===== src/rtl/dec_pkg.sv =====
// rtl/dec_pkg.sv - shared types and constants for the decimal conversion scheduler
package dec_pkg;

   typedef enum logic [1:0] {
      S_IDLE    = 2'd0,
      S_CONVERT = 2'd1,
      S_DONE    = 2'd2
   } dec_state_t;

   localparam int         DATA_WIDTH = 12;
   localparam int         BCD_WIDTH  = 16;
   localparam int         STEP_WIDTH = 4;
   localparam int         LAST_STEP  = 11;
   localparam logic [7:0] ASCII_ZERO = 8'h30;

endpackage


===== src/rtl/dec_bcd_step.sv =====
// rtl/dec_bcd_step.sv - one double-dabble iteration: add-3 correction then shift in one bit
module dec_bcd_step
   import dec_pkg::*;
(
   input  logic [BCD_WIDTH-1:0] digits,
   input  logic                 bit_in,
   output logic [BCD_WIDTH-1:0] digits_next
);

   logic [BCD_WIDTH-1:0] corrected;

   always_comb begin
      corrected = digits;
      for (int n = 0; n < BCD_WIDTH / 4; n++) begin
         if (digits[4*n +: 4] >= 4'd5) begin
            corrected[4*n +: 4] = digits[4*n +: 4] + 4'd3;
         end
      end
      digits_next = {corrected[BCD_WIDTH-2:0], bit_in};
   end

endmodule


===== src/rtl/dec_scheduler.sv =====
// rtl/dec_scheduler.sv - round-robin sharing of one binary-to-BCD engine among 12-bit requesters
module dec_scheduler
   import dec_pkg::*;
#(
   parameter  int CHANNELS = 4,
   localparam int CW       = $clog2(CHANNELS)
)(
   input  logic                           clk,
   input  logic                           resetn,
   input  logic [CHANNELS-1:0]            req,
   input  logic [DATA_WIDTH*CHANNELS-1:0] value,
   output logic [CHANNELS-1:0]            ack,
   output logic                           busy,
   output logic                           resultValid,
   output logic [CW-1:0]                  resultChannel,
   output logic [7:0]                     thousands,
   output logic [7:0]                     hundreds,
   output logic [7:0]                     tens,
   output logic [7:0]                     units
);

   localparam logic [CHANNELS-1:0] ONE_HOT0 = CHANNELS'(1);

   dec_state_t             state;
   logic [CW-1:0]          rr_ptr;
   logic [CW-1:0]          granted;
   logic [DATA_WIDTH-1:0]  shift_reg;
   logic [BCD_WIDTH-1:0]   digits;
   logic [BCD_WIDTH-1:0]   digits_next;
   logic [STEP_WIDTH-1:0]  step;

   logic                   grant_any;
   logic [CW-1:0]          grant_idx;
   logic [DATA_WIDTH-1:0]  grant_value;
   int                     cand;

   // First set request at or above rr_ptr, wrapping; the last winner sits at the bottom.
   always_comb begin
      grant_any = 1'b0;
      grant_idx = '0;
      cand      = 0;
      for (int k = 0; k < CHANNELS; k++) begin
         cand = (int'(rr_ptr) + k) % CHANNELS;
         if (!grant_any && req[CW'(cand)]) begin
            grant_any = 1'b1;
            grant_idx = CW'(cand);
         end
      end
      grant_value = value[DATA_WIDTH*int'(grant_idx) +: DATA_WIDTH];
   end

   dec_bcd_step u_step (
      .digits      (digits),
      .bit_in      (shift_reg[DATA_WIDTH-1]),
      .digits_next (digits_next)
   );

   always_ff @(posedge clk or negedge resetn) begin
      if (!resetn) begin
         state         <= S_IDLE;
         rr_ptr        <= '0;
         granted       <= '0;
         shift_reg     <= '0;
         digits        <= '0;
         step          <= '0;
         busy          <= 1'b0;
         ack           <= '0;
         resultValid   <= 1'b0;
         resultChannel <= '0;
         thousands     <= ASCII_ZERO;
         hundreds      <= ASCII_ZERO;
         tens          <= ASCII_ZERO;
         units         <= ASCII_ZERO;
      end else begin
         ack         <= '0;
         resultValid <= 1'b0;
         case (state)
            S_IDLE: begin
               if (grant_any) begin
                  granted   <= grant_idx;
                  shift_reg <= grant_value;
                  digits    <= '0;
                  step      <= '0;
                  busy      <= 1'b1;
                  state     <= S_CONVERT;
               end
            end
            S_CONVERT: begin
               digits    <= digits_next;
               shift_reg <= shift_reg << 1;
               if (step == STEP_WIDTH'(LAST_STEP)) begin
                  state <= S_DONE;
               end else begin
                  step <= step + 1'b1;
               end
            end
            S_DONE: begin
               thousands     <= ASCII_ZERO + {4'd0, digits[15:12]};
               hundreds      <= ASCII_ZERO + {4'd0, digits[11:8]};
               tens          <= ASCII_ZERO + {4'd0, digits[7:4]};
               units         <= ASCII_ZERO + {4'd0, digits[3:0]};
               resultChannel <= granted;
               resultValid   <= 1'b1;
               ack           <= ONE_HOT0 << granted;
               busy          <= 1'b0;
               rr_ptr        <= (granted == CW'(CHANNELS - 1)) ? '0 : granted + 1'b1;
               state         <= S_IDLE;
            end
            default: state <= S_IDLE;
         endcase
      end
   end

endmodule


===== config.mk =====
export PLATFORM = ihp-sg13g2
export DESIGN_NAME = dec_scheduler
export DESIGN_NICKNAME = d
export VERILOG_FILES = /design/src/rtl/dec_pkg.sv /design/src/rtl/dec_bcd_step.sv /design/src/rtl/dec_scheduler.sv
export SDC_FILE = /design/constraint.sdc
export NUM_CORES = 1
export LEC_CHECK = 0
export BUFFER_PORTS_ARGS = -buffer_cell sg13g2_buf_2
export CORE_MARGIN = 25
export CORE_UTILIZATION = 46
export DETAILED_ROUTE_END_ITERATION = 10
export GPL_TIMING_DRIVEN = 1
export PLACE_DENSITY_LB_ADDON = 0.15
export REMOVE_ABC_BUFFERS = 1
export SLEW_MARGIN = 20
export SYNTH_ARGS = -nofsm -noshare
export SYNTH_HDL_FRONTEND = slang
export SYNTH_SLANG_ARGS = --single-unit

===== constraint.sdc =====
create_clock -name clk -period 1.5 [get_ports clk]
set_input_delay 0.3 -clock clk [delete_from_list [all_inputs] [get_ports clk]]
set_output_delay 0.3 -clock clk [all_outputs]
set_load 0.005 [all_outputs]

==> results of run 1 <==
==> worst max path at each step <==
stage	from	to	slack, ns	depth (start not counted)
after floorplan	rr_ptr[1]$_DFFE_PN0P_	shift_reg[0]$_DFFE_PN0P_	0.09	4
after global placement	req[2]	shift_reg[9]$_DFFE_PN0P_	0.14	8
after detailed placement	req[2]	shift_reg[8]$_DFFE_PN0P_	0.11	8
after CTS	rr_ptr[1]$_DFFE_PN0P_	shift_reg[4]$_DFFE_PN0P_	0.18	6
after global routing	rr_ptr[0]$_DFFE_PN0P_	shift_reg[8]$_DFFE_PN0P_	0.05	7
final	rr_ptr[1]$_DFFE_PN0P_	shift_reg[4]$_DFFE_PN0P_	0.18	6
==> metal layers <==
layer	share of wire [%]	wire length [microns]	global-route usage, %
Metal2	53	6600	16.2
Metal3	45	5670	10.7
Metal4	1.7	216	0
Metal5	0	0	0
==> stage by stage <==
step                      area [sq um]  setup WS (ns)  total power (uW)
after floorplan                   5760         0.0938              4050
after global placement            6810          0.137              4550
after detailed placement          6810          0.107              4590
after CTS                         7210          0.179              5860
after global routing              7210         0.0499              6160
final                             7210          0.183              5800
==> final cells by class <==
class                   count  area (sq um)
inverters                  25           138
flip-flops and latches     62          3040
repair buffers            115          1050
clock inverters             2          10.9
clock buffers              17           392
tie cells                  16           116
multi-input cells         232          2460
fillers                   670          5150
==> power by group through the flow <==
stage / Sequential (uW) / Combinational, uW / Clock [uW]
3_5_place_dp: 3290 / 1300 / 0
5_1_grt: 3330 / 1470 / 1360
6_report: 3270 / 1290 / 1250
3_3_place_gp: 3280 / 1270 / 0
2_1_floorplan: 3220 / 827 / 0
4_1_cts: 3270 / 1310 / 1280
==> critical path, cell delays in order (launching register included) <==
cell      delay (ns)
dfrbpq_1        0.27
inv_1           0.13
a221oi_1        0.28
buf_1           0.20
and3_1          0.15
o21ai_1         0.07
a22oi_1         0.09
==> cells in the mapped netlist, drive strengths merged <==
library cell	instances
nor2b	5
xnor2	3
tielo	1
nor4	1
a21o	6
o21ai	54
and2	7
or2	3
nand2	26
and3	6
mux4	1
xor2	2
buf	33
nand2b	9
tiehi	1
dfrbpq	62
nand4	1
nand3	4
a221oi	14
a21oi	16
nor2	15
nor3	9
or3	12
a22oi	21
mux2	16
and4	1
inv	25
==> cell families after synthesis <==
group                     after synthesis  synth area share, %
other                                   2                0.245
AOI/OAI and AO/OA                     111                 19.3
buffers and inverters                  58                 6.84
xor gates and xnor gates                5                 1.23
muxes                                  17                 5.55
DFF                                    62                 51.3
and+or+nand+nor                        99                 15.5
==> metrics.yaml, run 1 <==
outcome:
  status: "complete, but fails checks"
  violations: "max-fanout violations"
final_layout:
  final_common_cell: "buf_2"
  fin_nets: 523
  mostFrequentLayoutCells: "81 x buf_2, 62 x dfrbpq_1, 54 x o21ai_1"
  largest_reg_flops: 16
  final-instance-count-excl-fill: 469
  postLayoutCoreUtil_pct: 58.3
  num_antenna_cells: 0
  drive_above_1_share_pct: 23.0
  area_growth_syn_to_layout_pct: 21.8
timing:
  fin_skew_ns: 0.00344
  worstMarginPinSlew_ns: 0.269
  fin_crit_ns: 1.32
  setup_viol: 0
  hold_viol: 0
  slew_headroom_pct: 89.3
  drv_fanout: 1
  hold_ws_ns: 0.206
  slew_viol_final: 0
  max_freq_mhz: 759
  rsz0062_at_grt: "false"
  finalCritPeriodShare_pct: 87.8
  setup_tns_ns: 0
critical_path:
  r2r-start: "rr_ptr[1]$_DFFE_PN0P_"
  path_max_fanout: 8
  ff2ff_path_depth: 6
  startpoint_type: "flop"
  endpoint_kind: "flop"
  worstPathArrival_ns: 1.52
  required_ns: 1.70
  critical_path_class: "flop to flop"
  reg2reg_to: "shift_reg[4]$_DFFE_PN0P_"
  r2r_slack_ns: 0.18
cts:
  postCtsSetupBuffers: 0
  htreeDepth: 4
  cts_tree: "done"
  clockRootBuffer: "buf_4"
  cts_inserted_buffers: 17
  clkTransAtPathRegs_ns: 0.03
  holdBufCountCts: 0
  cts_buffer_depth: 2
  cts.repair.resized: 0
  clock_sink_count: 62
  clk_latency_ns: 0.33
drt:
  ant_nets: 0
  wl_per_cell_microns: 26.6
  first_pass_iters: 4
  vias: 2763
  drtIter0Drc: 127
  routed_wl_mm: 12.5
  via_per_inst: 5.89
  drc: 0
global_route:
  grt_util_all_layers_pct: 6.60
  grt_pass1_vias: 2919
  overflow: 0
  antenna_found_initial: 0
  grt_max_degree: 17
  grt_pass1_wl_mm: 19.5
place:
  dp_hpwl_mm: 9.98
  dp_cells: 450
  place_congestion: 0.565
  io_buffers: 77
die:
  core_area_sq_mm: 0.0124
  dieArea_sq_mm: 0.0267
  initial_utilization_pct: 47.9
  die_h_microns: 163
  row_count: 29
  die_w_microns: 163
  io_pins: 94
  tap_cells: 0
yosys:
  yosysTopAreaCell: "dfrbpq_1"
  syn-cell-area_sq_mm: 0.00592
  synth_top_area_share_pct: 51.3
  ys_warn_count: 1
  ys_types: 32
  ys_ff_latch: 62
  netlist_instances: 354
  ys_seq_area_share_pct: 51.3
  ys_top_cells_by_area: "dfrbpq_1 51%, o21ai_1 8.3%, mux2_1 4.9%"
  avgSynthCellArea_sq_um: 16.7
power_and_ir_drop:
  vdd_drop_max_mv: 10.6
  p_sw_uw: 1400
  p_comb_share_pct: 22.2
  intPower_uw: 4410
  total_leakage_power_uw: 0.364
  power_per_cell_area_mw_per_mm2: 805
  seqPwrFrac_pct: 56.3
  clkPwrFrac_pct: 21.6
  netSwitchingFraction_pct: 24.1
worst_hold_path:
  min_from: "value[19]"
  min_path_type: "primary input to flop"
  worstHoldEndpoint: "shift_reg[7]$_DFFE_PN0P_"
  hold_depth: 3
flow_run:
  maxCapViolCount: 0
Note: power is estimated with default switching activity, not from simulation.
==> run 2, diff against run 1 <==
- CORE_UTILIZATION: 46 -> 25
==> run 2 against run 1 <==
Effect of this change: the flow still finishes with violations (max-fanout violations); wire length up 13%; worst hold slack better by 0.044 ns; clock-buffer cell count unchanged; cell area up 4.5%; maximum frequency up 1.4%; flip-flop and latch count unchanged; setup slack better by 0.018 ns; total power up 17%; sequential power about the same; critical path depth unchanged; clock power up 74%; highest routed layer unchanged.
==> metrics.yaml, run 2 (synthesis results as in run 1) <==
outcome:
  status: "complete, but fails checks"
  violations: "max-fanout violations"
final_layout:
  postLayoutCoreUtil_pct: 32.5  # -26 points
  design_area_sq_mm: 0.00754  # +4.5%
  largest_reg_flops: 16  # unchanged
  final.fill_count: 1528  # +130%
  final_common_cell: "buf_2"
  drive_above_1_share_pct: 23.7  # +0.69 points
  num_antenna_cells: 0  # unchanged
  area_growth_syn_to_layout_pct: 27.3
  fin_nets: 522  # -0.19%
  mostFrequentLayoutCells: "85 x buf_2, 62 x dfrbpq_1, 54 x o21ai_1"
critical_path:
  cp-startpoint: "rr_ptr[1]$_DFFE_PN0P_"
  critical_path_class: "flop to flop"
  ff2ff_path_depth: 6  # unchanged
  r2r_slack_ns: 0.20  # +0.02 ns
  path_max_fanout: 8  # unchanged
  worstPathArrival_ns: 1.45  # -0.07 ns
  r2r-start: "rr_ptr[1]$_DFFE_PN0P_"
  reg2reg_to: "shift_reg[2]$_DFFE_PN0P_"
  crit_end: "shift_reg[2]$_DFFE_PN0P_"
  startpoint_type: "flop"
  endpoint_kind: "flop"
  required_ns: 1.66  # -0.04 ns
power_and_ir_drop:
  vdd_drop_max_mv: 8.63  # -18%
  total_leakage_power_uw: 1.02  # +180%
  power_per_cell_area_mw_per_mm2: 897  # +12%
  power_uw: 6760  # +17%
timing:
  finalCritPeriodShare_pct: 86.6  # -1.2 points
  worstMarginPinSlew_ns: 0.304  # +0.0347 ns
  drv_fanout: 1  # unchanged
  rsz0062_at_grt: "false"
  hold_viol: 0  # unchanged
  fin_skew_ns: 0.00556  # +0.00212 ns
  setup_tns_ns: 0  # unchanged
  setup_viol: 0  # unchanged
  hold_ws_ns: 0.250  # +0.0438 ns
  max_freq_mhz: 770  # +1.4%
  fin_crit_ns: 1.30  # -0.0182 ns
  slew_viol_final: 0  # unchanged
  slew_headroom_pct: 87.9  # -1.4 points
drt:
  metal3_length_mm: 7.55  # +33%
  drtIter0Drc: 114  # -10%
  ant_nets: 0  # unchanged
  first_pass_iters: 4  # unchanged
  wl_per_cell_microns: 30.0  # +13%
  vias: 2796  # +1.2%
  routed_wl_mm: 14.0  # +13%
  top_layer: "Metal4"
  drc: 0  # unchanged
  via_per_inst: 5.97  # +1.4%
  wl_metal2_mm: 6.44  # -2.3%
  route.metal4.wl_microns: 60  # -72%
cts:
  cts_buffer_depth: 2  # unchanged
  clockRootBuffer: "buf_8"
  clkTransAtPathRegs_ns: 0.03  # about the same
  holdBufCountCts: 0  # unchanged
  clock_sink_count: 62  # unchanged
  cts_tree: "done"
  htreeDepth: 4  # unchanged
  cts.repair.resized: 0  # unchanged
  clk_latency_ns: 0.29  # -0.04 ns
  cts_inserted_buffers: 17  # unchanged
  postCtsSetupBuffers: 0  # unchanged
global_route:
  grt_max_degree: 17  # unchanged
  grt_pass1_wl_mm: 21.2  # +8.6%
  grt_util_all_layers_pct: 4.61  # -2.0 points
  grt_pass1_vias: 3108  # +6.5%
  overflow: 0  # unchanged
  antenna_found_initial: 0  # unchanged
die:
  row_count: 40  # +38%
  io_pins: 94  # unchanged
  initial_utilization_pct: 25.6  # -22 points
  die_w_microns: 204  # +25%
  dieArea_sq_mm: 0.0416  # +56%
  die_h_microns: 204  # +25%
  tap_cells: 0  # unchanged
  core_area_sq_mm: 0.0232  # +87%
flow_run:
  maxCapViolCount: 0  # unchanged
place:
  dp_hpwl_mm: 11.5  # +15%
  place_congestion: 0.593  # +5.0%
  io_buffers: 77  # unchanged
  placed_area_sq_mm: 0.00677  # -0.64%
worst_hold_path:
  min_path_type: "primary input to asynchronous set/reset pin"
run 2: changes by cell type in the layout (fill, tap and decap cells not counted):
cell    previous run  this run
buf_8             20         2
buf_1             29        25
buf_16             0        16
buf_4              2         3
buf_2             81        85
run 2: through the flow:
step,worst slack [ns],instances
detailed placement,0.0945,448
CTS,0.180,467
global placement,0.113,448
finish,0.201,468
global route,0.0652,468
floorplan,0.0938,335
run 2: layout make-up:
type	count	area [sq um]	share of cell area, %
multi-input cells	232	2460	32.7
flip-flops and latches	62	3040	40.3
clock buffers	17	749	9.94
clock inverters	2	10.9	0.144
inverters	25	138	1.83
repair buffers	114	1020	13.5
tie cells	16	116	1.54
run 2: per-layer routing:
layer / up-vias / track usage [%]
Metal2: 1267 / 9.66
Metal3: 24 / 8.82
Metal1: 1505 / -
Metal4: 0 / 0
Metal5: - / 0
run 2: worst min path at each step:
| stage | from | endpoint | slack [ns] | cells past startpoint |
|---|---|---|---|---|
| finish | resetn | tens[1]$_DFFE_PN0P_ | 0.25 | 1 |
| detailed placement | resultChannel[1]$_DFFE_PN0P_ | resultChannel[1]$_DFFE_PN0P_ | 0.28 | 2 |
| floorplan | shift_reg[6]$_DFFE_PN0P_ | shift_reg[6]$_DFFE_PN0P_ | 0.27 | 2 |
| global placement | resultChannel[1]$_DFFE_PN0P_ | resultChannel[1]$_DFFE_PN0P_ | 0.27 | 2 |
| global route | resetn | tens[1]$_DFFE_PN0P_ | 0.24 | 1 |
| CTS | resetn | tens[1]$_DFFE_PN0P_ | 0.23 | 1 |
run 2: critical path, cell delays in order, from the launching register on:
cell and delay (ns):
dfrbpq_1 0.27, mux2_1 0.20, a221oi_1 0.16, buf_1 0.18, buf_1 0.18, o21ai_1 0.08, a22oi_1 0.10
run 2: where the power goes:
group	total [uW]	switching (uW)	internal, uW
Clock	2180	587	1590
Sequential	3280	296	2980
Combinational	1300	687	612
Total	6760	1570	5190
==> run 3, diff against run 2 <==
- PLACE_DENSITY: default -> 0.42
- PLACE_DENSITY_LB_ADDON: 0.15 -> default
- SETUP_SLACK_MARGIN: default -> 0.3
==> run 3 against run 2 <==
Effect of this change: the run still ends with max-fanout violations unresolved; combinational power hardly changed; worst hold slack worse by 0.00070 ns; sequential power hardly changed; clock skew hardly changed; first-iteration DRC count is 9.6% lower; final cell count is 2.4% higher; flip-flop and latch count stayed put; non-clock buffer count is 11 higher; critical endpoint is now shift_reg[0]$_DFFE_PN0P_; highest routed layer unchanged.
==> metrics.yaml, run 3 (synthesis results as in run 1) <==
final_layout:
  num_antenna_cells: 0  # unchanged
  design_area_sq_mm: 0.00763  # +1.3%
  largest_reg_flops: 16  # unchanged
  area_growth_syn_to_layout_pct: 28.9
  fin_nets: 533  # +2.1%
  mostFrequentLayoutCells: "87 x buf_2, 60 x dfrbpq_1, 54 x o21ai_1"
  final_common_cell: "buf_2"
  drive_above_1_share_pct: 24.6  # +0.92 points
cts:
  clk_latency_ns: 0.29  # about the same
  cts_tree: "done"
  clockRootBuffer: "buf_8"
  clkTransAtPathRegs_ns: 0.03  # about the same
  holdBufCountCts: 0  # unchanged
  cts_buffer_depth: 2  # unchanged
  cts_inserted_buffers: 17  # unchanged
  clock_sink_count: 62  # unchanged
  htreeDepth: 4  # unchanged
timing:
  setup_slack_ns: 0.326  # +0.125 ns
  setup_viol: 0  # unchanged
  finalCritPeriodShare_pct: 78.2  # -8.3 points
  slew_headroom_pct: 89.1  # +1.2 points
  drv_fanout: 1  # unchanged
  fin_skew_ns: 0.00597  # +0.000412 ns
  rsz0062_at_grt: "true"
  fin_crit_ns: 1.17  # -0.125 ns
  max_freq_mhz: 852  # +11%
  worstMarginPinSlew_ns: 0.274  # -0.0301 ns
  hold_viol: 0  # unchanged
  slew_viol_final: 0  # unchanged
die:
  dieArea_sq_mm: 0.0416  # unchanged
  row_count: 40  # unchanged
  die_h_microns: 204  # unchanged
  core_area_sq_mm: 0.0232  # unchanged
  die_w_microns: 204  # unchanged
  tap_cells: 0  # unchanged
  initial_utilization_pct: 25.6  # unchanged
  io_pins: 94  # unchanged
power_and_ir_drop:
  clkPwrFrac_pct: 32.4  # about the same
  p_sw_uw: 1590  # +1.3%
  netSwitchingFraction_pct: 23.4  # +0.18 points
  intPower_uw: 5210  # +0.32%
  seqPwrFrac_pct: 48.3  # -0.2 points
  p_comb_share_pct: 19.3  # about the same
  total_leakage_power_uw: 1.01  # -1.1%
  power_per_cell_area_mw_per_mm2: 891  # -0.69%
  vdd_drop_max_mv: 5.76  # -33%
critical_path:
  endpoint_kind: "flop"
  cp_top_family: "multiplexers"
  startpoint_type: "flop"
  worstPathArrival_ns: 1.35  # -0.10 ns
  max_stage_delay_ns: 0.25  # -0.02 ns
  critical_path_class: "flop to flop"
  path_max_fanout: 7  # -1
  slowest_stage: "mux4_1"
  cp_num_buf_inv: 1  # -1
  crit_chain: "mux2_1 -> a221oi_1 -> buf_2 -> mux4_1 -> a21o_1"
  required_ns: 1.67  # about the same
flow_run:
  maxCapViolCount: 0  # unchanged
drt:
  ant_nets: 0  # unchanged
  drc: 0  # unchanged
  first_pass_iters: 4  # unchanged
  via_per_inst: 5.76  # -3.6%
  drtIter0Drc: 103  # -9.6%
  vias: 2758  # -1.4%
  routed_wl_mm: 14.3  # +1.8%
  wl_per_cell_microns: 29.8  # -0.58%
global_route:
  overflow: 0  # unchanged
  grt_max_degree: 17  # unchanged
  grt_pass1_vias: 3041  # -2.2%
  grt_util_all_layers_pct: 4.68  # +0.065 points
  antenna_found_initial: 0  # unchanged
  grt_pass1_wl_mm: 21.6  # +2.0%
place:
  io_buffers: 77  # unchanged
  placed_area_sq_mm: 0.00675  # -0.30%
  dp_slack_ns: -0.00551  # -0.100 ns
  dp_hpwl_mm: 11.4  # -0.95%
  place_congestion: 0.585  # -1.3%
outcome:
  status: "complete, but fails checks"
  violations: "max-fanout violations"
worst_hold_path:
  min_path_type: "primary input to flop"
[run 3: cell count changes in the layout (fill, tap and decap cells not counted), sizes merged]
cell,change
buf,+11
[run 3: per-layer routing]
| layer | wire, microns | vias to the layer above | global-route usage (%) |
|---|---|---|---|
| Metal1 | - | 1528 | - |
| Metal2 | 7370 | 1216 | 10.8 |
| Metal5 | 0 | - | 0 |
| Metal3 | 6890 | 14 | 8.18 |
| Metal4 | 39 | 0 | 0 |
[run 3: final cells by class]
cell class | instances | area [sq um]
inverter | 25 | 142
fill | 1552 | 15500
timing repair buffer | 125 | 1100
multi-input combinational | 232 | 2470
sequential | 62 | 3040
clock inverter | 2 | 10.9
tie | 16 | 116
clock buffer | 17 | 749
[run 3: path summary, 6_finish.rpt]
check	from	to	slack, ns	cells after the start
setup / recovery	rr_ptr[1]$_DFFE_PN0P_	shift_reg[0]$_DFFE_PN0P_	0.33	5
hold / removal	value[19]	shift_reg[7]$_DFFE_PN0P_	0.25	3
setup reg to reg	rr_ptr[1]$_DFFE_PN0P_	shift_reg[0]$_DFFE_PN0P_	0.33	5
hold reg to reg	tens[0]$_DFFE_PN0P_	tens[0]$_DFFE_PN0P_	0.28	2
max in group asynchronous	resetn	thousands[3]$_DFFE_PN0P_	0.79	3
min in group asynchronous	resetn	shift_reg[9]$_DFFE_PN0P_	0.39	2
[run 3: metrics by stage]
stage,hold WS (ns),cells,power (uW),util [%],setup TNS [ns]
floorplan,0.269,335,4050,-,0
global placement,0.276,451,4570,29.1,0
detailed placement,0.276,451,4590,29.1,-0.00551
CTS,0.238,474,6830,32.6,0
global route,0.242,479,7170,33.0,0
finish,0.249,479,6800,33.0,0
[run 3: tightest hold or removal path: stages]
cell      delay [ns]
buf_2           0.06
o21ai_1         0.09
a221oi_1        0.06
[run 3: repair_timing]
action,4_1_cts,5_1_grt
setup buffers,4,5
setup endpoints to repair,13,12
resized for setup,4,11
pin swaps,4,6
[run 3: power groups by stage]
stage / Combinational (uW) / Clock (uW) / Sequential, uW
after detailed placement: 1280 / 0 / 3310
after CTS: 1300 / 2240 / 3300
after global routing: 1510 / 2310 / 3350
after global placement: 1270 / 0 / 3300
final: 1310 / 2200 / 3290
after floorplan: 827 / 0 / 3220
